[src/rtl/ball_motion_ctrl.sv]
// ----------------------------------------------------------------------------
// ball_motion_ctrl
//
// Produces registered ball coordinates for the VGA drawing logic. Horizontal
// motion is free-running (wrap or bounce). Vertical motion follows the
// debounced left/right buttons, and holding a button steps faster. A
// synchronous load strobe places y directly. All motion is paced by a
// programmable tick divider that only runs while the block is enabled.
//
// Ports
//   clk       in   system clock, all state on the rising edge
//   reset     in   asynchronous, active-high reset
//   en        in   motion enable; 0 freezes motion
//   left      in   move up (decrement y), sampled on ticks only
//   right     in   move down (increment y), sampled on ticks only
//   x_mode    in   0 = wrap, 1 = bounce
//   load      in   one-cycle strobe, loads clamp(y_load) into y_ball
//   y_load    in   [Y_W-1:0] y value for load
//   x_ball    out  [X_W-1:0] current x
//   y_ball    out  [Y_W-1:0] current y
//   x_dir     out  horizontal direction, 1 = increasing
//   x_edge    out  one-cycle pulse on a wrap or bounce event
//   at_y_min  out  y_ball == Y_MIN
//   at_y_max  out  y_ball == Y_MAX
// ----------------------------------------------------------------------------
module ball_motion_ctrl #(
   parameter int X_W         = 9,
   parameter int Y_W         = 10,
   parameter int X_MIN       = 0,
   parameter int X_MAX       = 479,
   parameter int X_INIT      = 0,
   parameter int Y_MIN       = 84,
   parameter int Y_MAX       = 596,
   parameter int Y_INIT      = 340,
   parameter int X_STEP      = 1,
   parameter int Y_STEP      = 1,
   parameter int Y_STEP_FAST = 4,
   parameter int HOLD_TICKS  = 8,
   parameter int TICK_DIV    = 4
) (
   input  logic           clk,
   input  logic           reset,
   input  logic           en,
   input  logic           left,
   input  logic           right,
   input  logic           x_mode,
   input  logic           load,
   input  logic [Y_W-1:0] y_load,
   output logic [X_W-1:0] x_ball,
   output logic [Y_W-1:0] y_ball,
   output logic           x_dir,
   output logic           x_edge,
   output logic           at_y_min,
   output logic           at_y_max
);

   // -------------------------------------------------------------------------
   // Derived widths and sized constants
   // -------------------------------------------------------------------------
   localparam int DIV_W  = (TICK_DIV > 1)   ? $clog2(TICK_DIV)       : 1;
   localparam int HOLD_W = (HOLD_TICKS > 0) ? $clog2(HOLD_TICKS + 1) : 1;

   localparam logic [DIV_W-1:0]  DIV_LAST = DIV_W'(TICK_DIV - 1);
   localparam logic [HOLD_W-1:0] HOLD_MAX = HOLD_W'(HOLD_TICKS);

   // Arithmetic is done one bit wider than the coordinate so that the
   // saturating compares can never wrap around.
   localparam logic [Y_W:0] Y_MIN_E       = (Y_W+1)'(Y_MIN);
   localparam logic [Y_W:0] Y_MAX_E       = (Y_W+1)'(Y_MAX);
   localparam logic [Y_W:0] Y_STEP_E      = (Y_W+1)'(Y_STEP);
   localparam logic [Y_W:0] Y_STEP_FAST_E = (Y_W+1)'(Y_STEP_FAST);
   localparam logic [X_W:0] X_MIN_E       = (X_W+1)'(X_MIN);
   localparam logic [X_W:0] X_MAX_E       = (X_W+1)'(X_MAX);
   localparam logic [X_W:0] X_STEP_E      = (X_W+1)'(X_STEP);

   localparam logic [Y_W-1:0] Y_MIN_V  = Y_W'(Y_MIN);
   localparam logic [Y_W-1:0] Y_MAX_V  = Y_W'(Y_MAX);
   localparam logic [Y_W-1:0] Y_INIT_V = Y_W'(Y_INIT);
   localparam logic [X_W-1:0] X_MIN_V  = X_W'(X_MIN);
   localparam logic [X_W-1:0] X_MAX_V  = X_W'(X_MAX);
   localparam logic [X_W-1:0] X_INIT_V = X_W'(X_INIT);

   typedef enum logic {
      IDLE = 1'b0,
      RUN  = 1'b1
   } state_t;

   // Direction of the most recent vertical tick, remembered so that a held
   // button can be told apart from a fresh press.
   typedef enum logic [1:0] {
      DIR_NONE = 2'd0,
      DIR_UP   = 2'd1,
      DIR_DOWN = 2'd2
   } vdir_t;

   state_t             state;
   state_t             state_next;
   logic [DIV_W-1:0]   div_cnt;
   logic               tick;

   vdir_t              last_dir;
   vdir_t              tick_dir;
   logic [HOLD_W-1:0]  hold_cnt;
   logic [HOLD_W-1:0]  hold_new;
   logic [Y_W:0]       y_ext;
   logic [Y_W:0]       y_step;
   logic [Y_W:0]       y_load_ext;
   logic [Y_W-1:0]     y_move;
   logic [Y_W-1:0]     y_clamp;

   logic [X_W:0]       x_ext;
   logic [X_W:0]       x_inc;
   logic [X_W-1:0]     x_next;
   logic               dir_next;
   logic               edge_next;

   // -------------------------------------------------------------------------
   // Run/idle FSM
   // -------------------------------------------------------------------------
   // NOTE: state registers use non-blocking assignments so every flop samples
   // the pre-edge values of the others, independent of block ordering.
   always_ff @(posedge clk or posedge reset) begin
      if (reset) begin
         state <= IDLE;
      end else begin
         state <= state_next;
      end
   end

   // NOTE: every output of a combinational block gets a default first, so no
   // path through the case/if tree leaves it unassigned (which infers a latch).
   always_comb begin
      state_next = state;
      case (state)
         IDLE:    if (en)  state_next = RUN;
         RUN:     if (!en) state_next = IDLE;
         default: state_next = IDLE;
      endcase
   end

   // -------------------------------------------------------------------------
   // Tick divider: zero while idle and on the first RUN cycle, so the first
   // tick lands TICK_DIV cycles into a run.
   // -------------------------------------------------------------------------
   always_ff @(posedge clk or posedge reset) begin
      if (reset) begin
         div_cnt <= '0;
      end else if (state != RUN || state_next != RUN) begin
         div_cnt <= '0;
      end else if (div_cnt == DIV_LAST) begin
         div_cnt <= '0;
      end else begin
         div_cnt <= div_cnt + 1'b1;
      end
   end

   assign tick = (state == RUN) && (div_cnt == DIV_LAST);

   // -------------------------------------------------------------------------
   // Vertical path: direction decode, hold counter, saturating step, load clamp
   // -------------------------------------------------------------------------
   always_comb begin
      tick_dir = DIR_NONE;
      if (left && !right) begin
         tick_dir = DIR_UP;
      end else if (right && !left) begin
         tick_dir = DIR_DOWN;
      end

      // A held direction keeps counting; the first tick in a new direction
      // (or after a release or load, which clear hold_cnt) counts as 1.
      hold_new = '0;
      if (tick_dir != DIR_NONE) begin
         if (tick_dir == last_dir && hold_cnt != '0) begin
            hold_new = (hold_cnt >= HOLD_MAX) ? HOLD_MAX : hold_cnt + 1'b1;
         end else begin
            hold_new = HOLD_W'(1);
         end
      end

      // The step for this tick already reflects this tick's hold count.
      y_step = (hold_new >= HOLD_MAX) ? Y_STEP_FAST_E : Y_STEP_E;
      y_ext  = {1'b0, y_ball};

      y_move = y_ball;
      case (tick_dir)
         DIR_UP: begin
            if (y_ext < Y_MIN_E + y_step) y_move = Y_MIN_V;
            else                          y_move = Y_W'(y_ext - y_step);
         end
         DIR_DOWN: begin
            if (y_ext + y_step > Y_MAX_E) y_move = Y_MAX_V;
            else                          y_move = Y_W'(y_ext + y_step);
         end
         default: y_move = y_ball;
      endcase

      y_load_ext = {1'b0, y_load};
      if (y_load_ext < Y_MIN_E) begin
         y_clamp = Y_MIN_V;
      end else if (y_load_ext > Y_MAX_E) begin
         y_clamp = Y_MAX_V;
      end else begin
         y_clamp = y_load;
      end
   end

   // Load outranks the tick and is honoured in any FSM state.
   always_ff @(posedge clk or posedge reset) begin
      if (reset) begin
         y_ball   <= Y_INIT_V;
         hold_cnt <= '0;
         last_dir <= DIR_NONE;
      end else if (load) begin
         y_ball   <= y_clamp;
         hold_cnt <= '0;
         last_dir <= DIR_NONE;
      end else if (tick) begin
         y_ball   <= y_move;
         hold_cnt <= hold_new;
         last_dir <= tick_dir;
      end
   end

   assign at_y_min = (y_ball == Y_MIN_V);
   assign at_y_max = (y_ball == Y_MAX_V);

   // -------------------------------------------------------------------------
   // Horizontal path. x_mode is read on the tick itself, so a mode change
   // takes effect at the next tick; wrap mode always drives x_dir back to 1.
   // -------------------------------------------------------------------------
   always_comb begin
      x_ext     = {1'b0, x_ball};
      x_inc     = x_ext + X_STEP_E;
      x_next    = x_ball;
      dir_next  = x_dir;
      edge_next = 1'b0;

      if (!x_mode) begin
         dir_next = 1'b1;
         if (x_inc > X_MAX_E) begin
            x_next    = X_MIN_V;
            edge_next = 1'b1;
         end else begin
            x_next = X_W'(x_inc);
         end
      end else if (x_dir) begin
         if (x_inc >= X_MAX_E) begin
            x_next    = X_MAX_V;
            dir_next  = 1'b0;
            edge_next = 1'b1;
         end else begin
            x_next = X_W'(x_inc);
         end
      end else begin
         if (x_ext <= X_MIN_E + X_STEP_E) begin
            x_next    = X_MIN_V;
            dir_next  = 1'b1;
            edge_next = 1'b1;
         end else begin
            x_next = X_W'(x_ext - X_STEP_E);
         end
      end
   end

   always_ff @(posedge clk or posedge reset) begin
      if (reset) begin
         x_ball <= X_INIT_V;
         x_dir  <= 1'b1;
         x_edge <= 1'b0;
      end else begin
         // Pulse lasts exactly the cycle that shows the updated x_ball.
         x_edge <= tick && edge_next;
         if (tick) begin
            x_ball <= x_next;
            x_dir  <= dir_next;
         end
      end
   end

endmodule

[config.mk]
export PLATFORM = ihp-sg13g2
export DESIGN_NAME = ball_motion_ctrl
export DESIGN_NICKNAME = d
export VERILOG_FILES = /design/src/rtl/ball_motion_ctrl.sv
export SDC_FILE = /design/constraint.sdc
export NUM_CORES = 1
export LEC_CHECK = 0
export BUFFER_PORTS_ARGS = -buffer_cell sg13g2_buf_2
export CAP_MARGIN = 5
export CORE_MARGIN = 17
export CORE_UTILIZATION = 25
export DETAILED_ROUTE_END_ITERATION = 8
export SYNTH_ARGS = -nofsm -noshare
export SYNTH_HDL_FRONTEND = slang
export SYNTH_SLANG_ARGS = --single-unit
[constraint.sdc]
create_clock -name clk -period 1.65 [get_ports clk]
set_clock_uncertainty 0.15 [all_clocks]
set_input_delay 0.2475 -clock clk [delete_from_list [all_inputs] [get_ports clk]]
set_output_delay 0.2475 -clock clk [all_outputs]
set_load 0.01 [all_outputs]
==> results of run 1 <==
[what timing repair did]
| action | CTS | global route |
|---|---|---|
| resized for setup | 0 | 3 |
| hold buffers | 1 | 0 |
| hold endpoints to repair | 1 | 0 |
| setup buffers | 0 | 3 |
| setup endpoints to repair | 0 | 8 |
[worst reg2reg max path: stages (launching register included)]
cell	delay, ns
dfrbpq_1	0.23
and2_1	0.13
a21oi_1	0.12
o21ai_1	0.14
buf_2	0.13
nand3_1	0.15
xnor2_1	0.13
a221oi_1	0.15
a21o_1	0.10
[cell families after synthesis]
group / synth area share (%)
mux: 1.62
compound gates: 23.8
xor+xnor: 3.23
buf+inv: 5.49
flops: 32.7
simple gates: 33.1
[registers in the layout (all words and copies together), names as in the netlist]
name      count
y_ball       10
div_cnt       2
x_edge        1
x_ball        9
x_dir         1
state         1
last_dir      2
hold_cnt      4
[cells in the final DEF (no fill, tap or decap), types with 2 or more instances in the layout]
cell type	netlist	routed
buf_4	0	9
inv_1	17	19
and3_1	4	4
nand2_1	31	31
or4_1	2	2
xnor2_1	7	7
dfrbpq_1	30	30
o21ai_1	45	45
or2_1	5	5
nor3_1	22	22
a21o_1	6	6
nand4_1	5	5
nor2b_2	2	4
and2_1	8	8
buf_2	1	41
nor4_1	6	5
nand3_1	17	17
a22oi_1	18	18
nor2_1	31	31
xor2_1	3	3
buf_1	20	57
a21oi_1	27	27
nand3b_1	4	4
a221oi_1	10	10
nand2b_1	13	13
mux2_1	4	4
nor2b_1	13	11
[report_power, final]
group	internal, mW	total [mW]	switching (mW)
Clock	0.203	0.393	0.189
Sequential	1.02	1.06	0.0398
Combinational	0.144	0.352	0.208
[layer usage]
layer	up-vias	GRT usage [%]	part of all wire, %
Metal1	1469	-	-
Metal2	1352	12.7	50
Metal5	-	0	0
Metal4	0	0.0161	2.7
Metal3	56	8.99	47
[metrics by stage]
step                utilization (%)  hold WS (ns)  worst slack [ns]  setup TNS, ns  instance area [um^2]
CTS                            30.7        0.0489            0.0598              0                  5260
finish                         30.9        0.0694             0.105              0                  5300
global route                   30.9        0.0492           0.00509              0                  5300
floorplan                         -         0.116             0.107              0                  4490
detailed placement             29.7         0.146          -0.00141       -0.00141                  5100
global placement               29.7         0.129            0.0486              0                  5100
[area by class of cell]
type / count / area, um^2
inverters: 17 / 92.5
repair buffers: 99 / 802
flip-flops and latches: 30 / 1470
multi-input cells: 287 / 2790
fillers: 1200 / 11800
clock buffers: 9 / 131
clock inverters: 2 / 10.9
[path summary, 6_finish.rpt]
path | from | to | slack (ns)
min | y_load[0] | y_ball[0] | 0.07
max | hold_cnt[1] | y_ball[8] | 0.11
max in group asynchronous | reset | last_dir[0] | 0.82
min reg2reg | div_cnt[0] | div_cnt[0] | 0.15
min in group asynchronous | reset | hold_cnt[3] | 0.20
max reg2reg | hold_cnt[1] | y_ball[8] | 0.11
==> impl_metrics.csv, run 1 <==
group,metric,value,unit
outcome,status,"complete, no violations",
synth,synthTopCellsByCount,"o21ai_1 (45), nand2_1 (31), nor2_1 (31), dfrbpq_1 (30), a21oi_1 (27)",
synth,synth-seq-cells,30,
timing,maxSlewViolCount,0,
route,routed_wl,11000,um
cts,clock_latency,0.22,ns
route,first_pass_iters,4,
critical_path,cp.arrival,1.50,ns
synth,synth_flop_cell,"dfrbpq_1",
critical_path,path_buf_inv,1,
cts,cts_tree,"done",
critical_path,crit_path_end_kind,"register",
cts,cts_buffers,9,
synth,yosysTopAreaCell,"dfrbpq_1",
synth,syn_nets,372,
place,numPortBuffers,39,
global_routing,track_usage,5.33,%
cts,htreeDepth,3,
global_routing,antenna_found_initial,0,
critical_path,crit_family,"compound AO/OA/AOI/OAI gates",
power_and_ir_drop,power.density,340,mW/mm^2
floorplanning,core_area,0.0171,mm^2
floorplanning,die_w,168,um
global_routing,grt-ovfl-total,0,
route,detail_route.wl_per_cell,24.7,um
critical_path,cp_slowest_cell,"dfrbpq_1",
cts,cts.reportedPaths.clkPinSlew,0.04,ns
cts,cts_sinks,30,
route,antenna_left,0,
timing,finalSetupViolations,0,
critical_path,startpoint_type,"register",
timing,finalHoldViolations,0,
cts,root_buffer,"buf_4",
synth,yosys_warnings,1,
synth,yosys-top-cells-area,"dfrbpq_1 (33%), o21ai_1 (9.1%), a21oi_1 (5.5%)",
global_routing,grt_pass1_vias,2934,
final_layout,fin_nets,461,
route,vias,2877,
synth,yosysMostFrequentCell,"o21ai_1",
floorplanning,rows,34,
floorplanning,tapCellCount,0,
floorplanning,dieArea,0.0282,mm^2
final_layout,area_growth,18.0,%
critical_path,worstPathMaxFanout,5,
critical_path,crit_chain,"and2_1, a21oi_1, o21ai_1, buf_2, nand3_1, xnor2_1, a221oi_1, a21o_1",
route,drtIter0Drc,151,
timing,clock.fmax,647,MHz
final_layout,antenna-diode-count,0,
synth,synth_seq_area_share,32.7,%
critical_path,required,1.61,ns
timing,rsz0062_at_grt,"false",
power_and_ir_drop,power.total,1.80,mW
floorplanning,die_height,168,um
global_routing,grt_pass1_wl,17600,um
final_layout,drive_gt1_share,12.8,%
critical_path,worstSetupPathType,"reg -> reg",
timing,min_period,1.54,ns
critical_path,r2r_cells,8,
synth,synth_area_per_cell,12.7,um^2
timing,drv_fanout,0,
power_and_ir_drop,p_leak,751,nW
synth,postSynthCellCount,355,
synth,yosys.cell_types.count,30,
timing,tightest_slew,0.352,ns
cts,clockBufferDepth,2,
min_path,holdCritPathClass,"in -> reg",
power_and_ir_drop,ir_drop,5.95,mV
min_path,holdPathStages,3,
synth,yosysTopAreaCellShare,32.7,%
final_layout,fin_cells,444,
timing,slew-limit-headroom,86.0,%
place,dp_cells,429,
route,vias_per_cell,6.48,
route,wl_metal2,5490,um
place,place_hpwl,8740,um
critical_path,crit_path_max_incr_delay,0.23,ns
floorplanning,start_util,26.2,%
route,drcViolationCount,0,
floorplanning,io_pins,40,
flow_run,maxCapViolations,0,
synth,synth_area,0.00449,mm^2
place,finalWeightedCongestion,0.553,
route,wl_metal4,300,um
route,wl_metal3,5190,um
global_routing,grt_max_degree,9,
critical_path,worst-path-stages,8,
timing,fin_crit_sh,93.6,%
No activity file was read; power rests on OpenSTA's default activity.
==> run 2: changes to the inputs <==
- HOLD_SLACK_MARGIN: unset -> 0.08
- REMOVE_ABC_BUFFERS: unset -> 1
==> run 2 against run 1 <==
Effect of this change:
- sequential cell count unchanged
- sequential power about the same
- worst setup slack worse by 0.0091 ns
- wire length up 2.2%
- critical path type is now in -> reg
- critical endpoint is now y_ball[6]
- largest cell class unchanged
==> impl_metrics.csv, run 2 (synthesized netlist as in run 1, its figures left out) <==
group,metric,value,unit
power_and_ir_drop,power.total,1.81,mW
place,place_hpwl,8690,um
route,routed_wl,11200,um
timing,clock.fmax,644,MHz
critical_path,cp.arrival,1.48,ns
critical_path,worstPathMaxFanout,4,
floorplanning,die_height,168,um
power_and_ir_drop,p_leak,751,nW
final_layout,fin_nets,463,
critical_path,startpoint_type,"primary input",
floorplanning,tapCellCount,0,
route,drcViolationCount,0,
critical_path,r2r_cells,7,
min_path,holdPathStages,4,
critical_path,reg2reg_from,"hold_cnt[0]",
final_layout,area_growth,19.1,%
place,finalWeightedCongestion,0.495,
min_path,worstHoldEndpoint,"y_ball[4]",
cts,cts.reportedPaths.clkPinSlew,0.04,ns
final_layout,drive_gt1_share,12.1,%
timing,finalHoldViolations,0,
place,numPortBuffers,39,
critical_path,rr_endpoint,"y_ball[8]",
timing,slew-limit-headroom,88.5,%
route,vias_per_cell,6.62,
cts,cts_tree,"done",
power_and_ir_drop,ir_drop,3.54,mV
final_layout,layout_commonest_cell,"buf_1",
min_path,min-delay-start,"y_load[4]",
timing,fin_crit_sh,94.2,%
global_routing,grt_pass1_wl,17700,um
floorplanning,io_pins,40,
critical_path,crit_path_end_kind,"register",
route,detail_route.wl_per_cell,25.2,um
cts,clockBufferDepth,2,
route,vias,2952,
flow_run,maxCapViolations,0,
global_routing,grt_pass1_vias,2919,
cts,htreeDepth,3,
floorplanning,start_util,26.2,%
final_layout,fin_util,31.2,%
floorplanning,die_w,168,um
global_routing,antenna_found_initial,0,
floorplanning,rows,34,
final_layout,antenna-diode-count,0,
final_layout,largest_reg_flops,10,
critical_path,worstSetupPathType,"in -> reg",
cts,cts_sinks,30,
critical_path,required,1.58,ns
timing,tightest_slew,0.288,ns
global_routing,grt-ovfl-total,0,
timing,finalSetupViolations,0,
final_layout,final_cell_mix,"buf_1 (56), o21ai_1 (45), buf_2 (38)",
global_routing,grt_max_degree,9,
timing,min_period,1.55,ns
route,drtIter0Drc,217,
route,antenna_left,0,
route,first_pass_iters,4,
cts,root_buffer,"buf_4",
timing,maxSlewViolCount,0,
global_routing,track_usage,5.34,%
power_and_ir_drop,power.density,338,mW/mm^2
final_layout,regMostFlops,"y_ball",
final_layout,reg_top3,"y_ball (10), x_ball (9), hold_cnt (4)",
outcome,status,"complete, no violations",
critical_path,reg2reg_slack,0.13,ns
floorplanning,dieArea,0.0282,mm^2
min_path,holdCritPathClass,"in -> reg",
timing,drv_fanout,0,
floorplanning,core_area,0.0171,mm^2
cts,cts_buffers,9,
cts,clock_latency,0.22,ns
-- run 2: layout make-up --
type	instances	area, um^2
inverters	17	92.5
flip-flops and latches	30	1470
clock inverters	2	10.9
fillers	1193	11800
repair buffers	101	862
multi-input cells	287	2790
clock buffers	9	131
-- run 2: power breakdown --
group,internal [mW],switching [mW]
Combinational,0.151,0.210
Sequential,1.02,0.0399
Clock,0.203,0.187
-- run 2: through the flow --
step	hold slack (ns)	cell area, um^2	worst slack, ns	TNS (ns)	instances
final	0.100	5350	0.0961	0	446
after CTS	0.0808	5290	0.0220	0	440
after global placement	0.132	5070	0.0897	0	424
after floorplan	0.116	4340	-0.0405	-0.0405	334
after global routing	0.0904	5350	-0.00349	-0.00349	446
after detailed placement	0.137	5070	0.0594	0	424
-- run 2: how the worst max path moves through the flow --
stage | cells past startpoint | slack [ns] | startpoint | endpoint
6_report | 8 | 0.1 | y_load[7] | y_ball[6]
5_1_grt | 8 | -0.003 | y_load[7] | y_ball[6]
4_1_cts | 9 | 0.02 | y_load[3] | y_ball[6]
3_5_place_dp | 8 | 0.06 | right | y_ball[8]
3_3_place_gp | 8 | 0.09 | right | y_ball[9]
2_1_floorplan | 7 | -0.04 | div_cnt[0] | y_ball[3]
-- run 2: worst max-delay path: stages --
cell and delay (ns):
dlygate4sd3_1 0.39, or2_1 0.12, a221oi_1 0.11, nand3b_1 0.14, nand4_1 0.18, nand3b_1 0.09
o21ai_1 0.07, a221oi_1 0.13
-- run 2: routing by layer --
layer | vias up | routed length, um | GRT usage (%)
Metal2 | 1392 | 5400 | 12.5
Metal5 | - | 23 | 0
Metal4 | 2 | 439 | 0
Metal1 | 1475 | - | -
Metal3 | 83 | 5360 | 9.18
-- run 2: what timing repair did --
action / in CTS / in global routing
gates resized for setup: 0 / 3
hold endpoints to repair: 8 / 1
setup buffers: 0 / 7
endpoints found under the setup margin: 0 / 6
hold buffers: 5 / 1
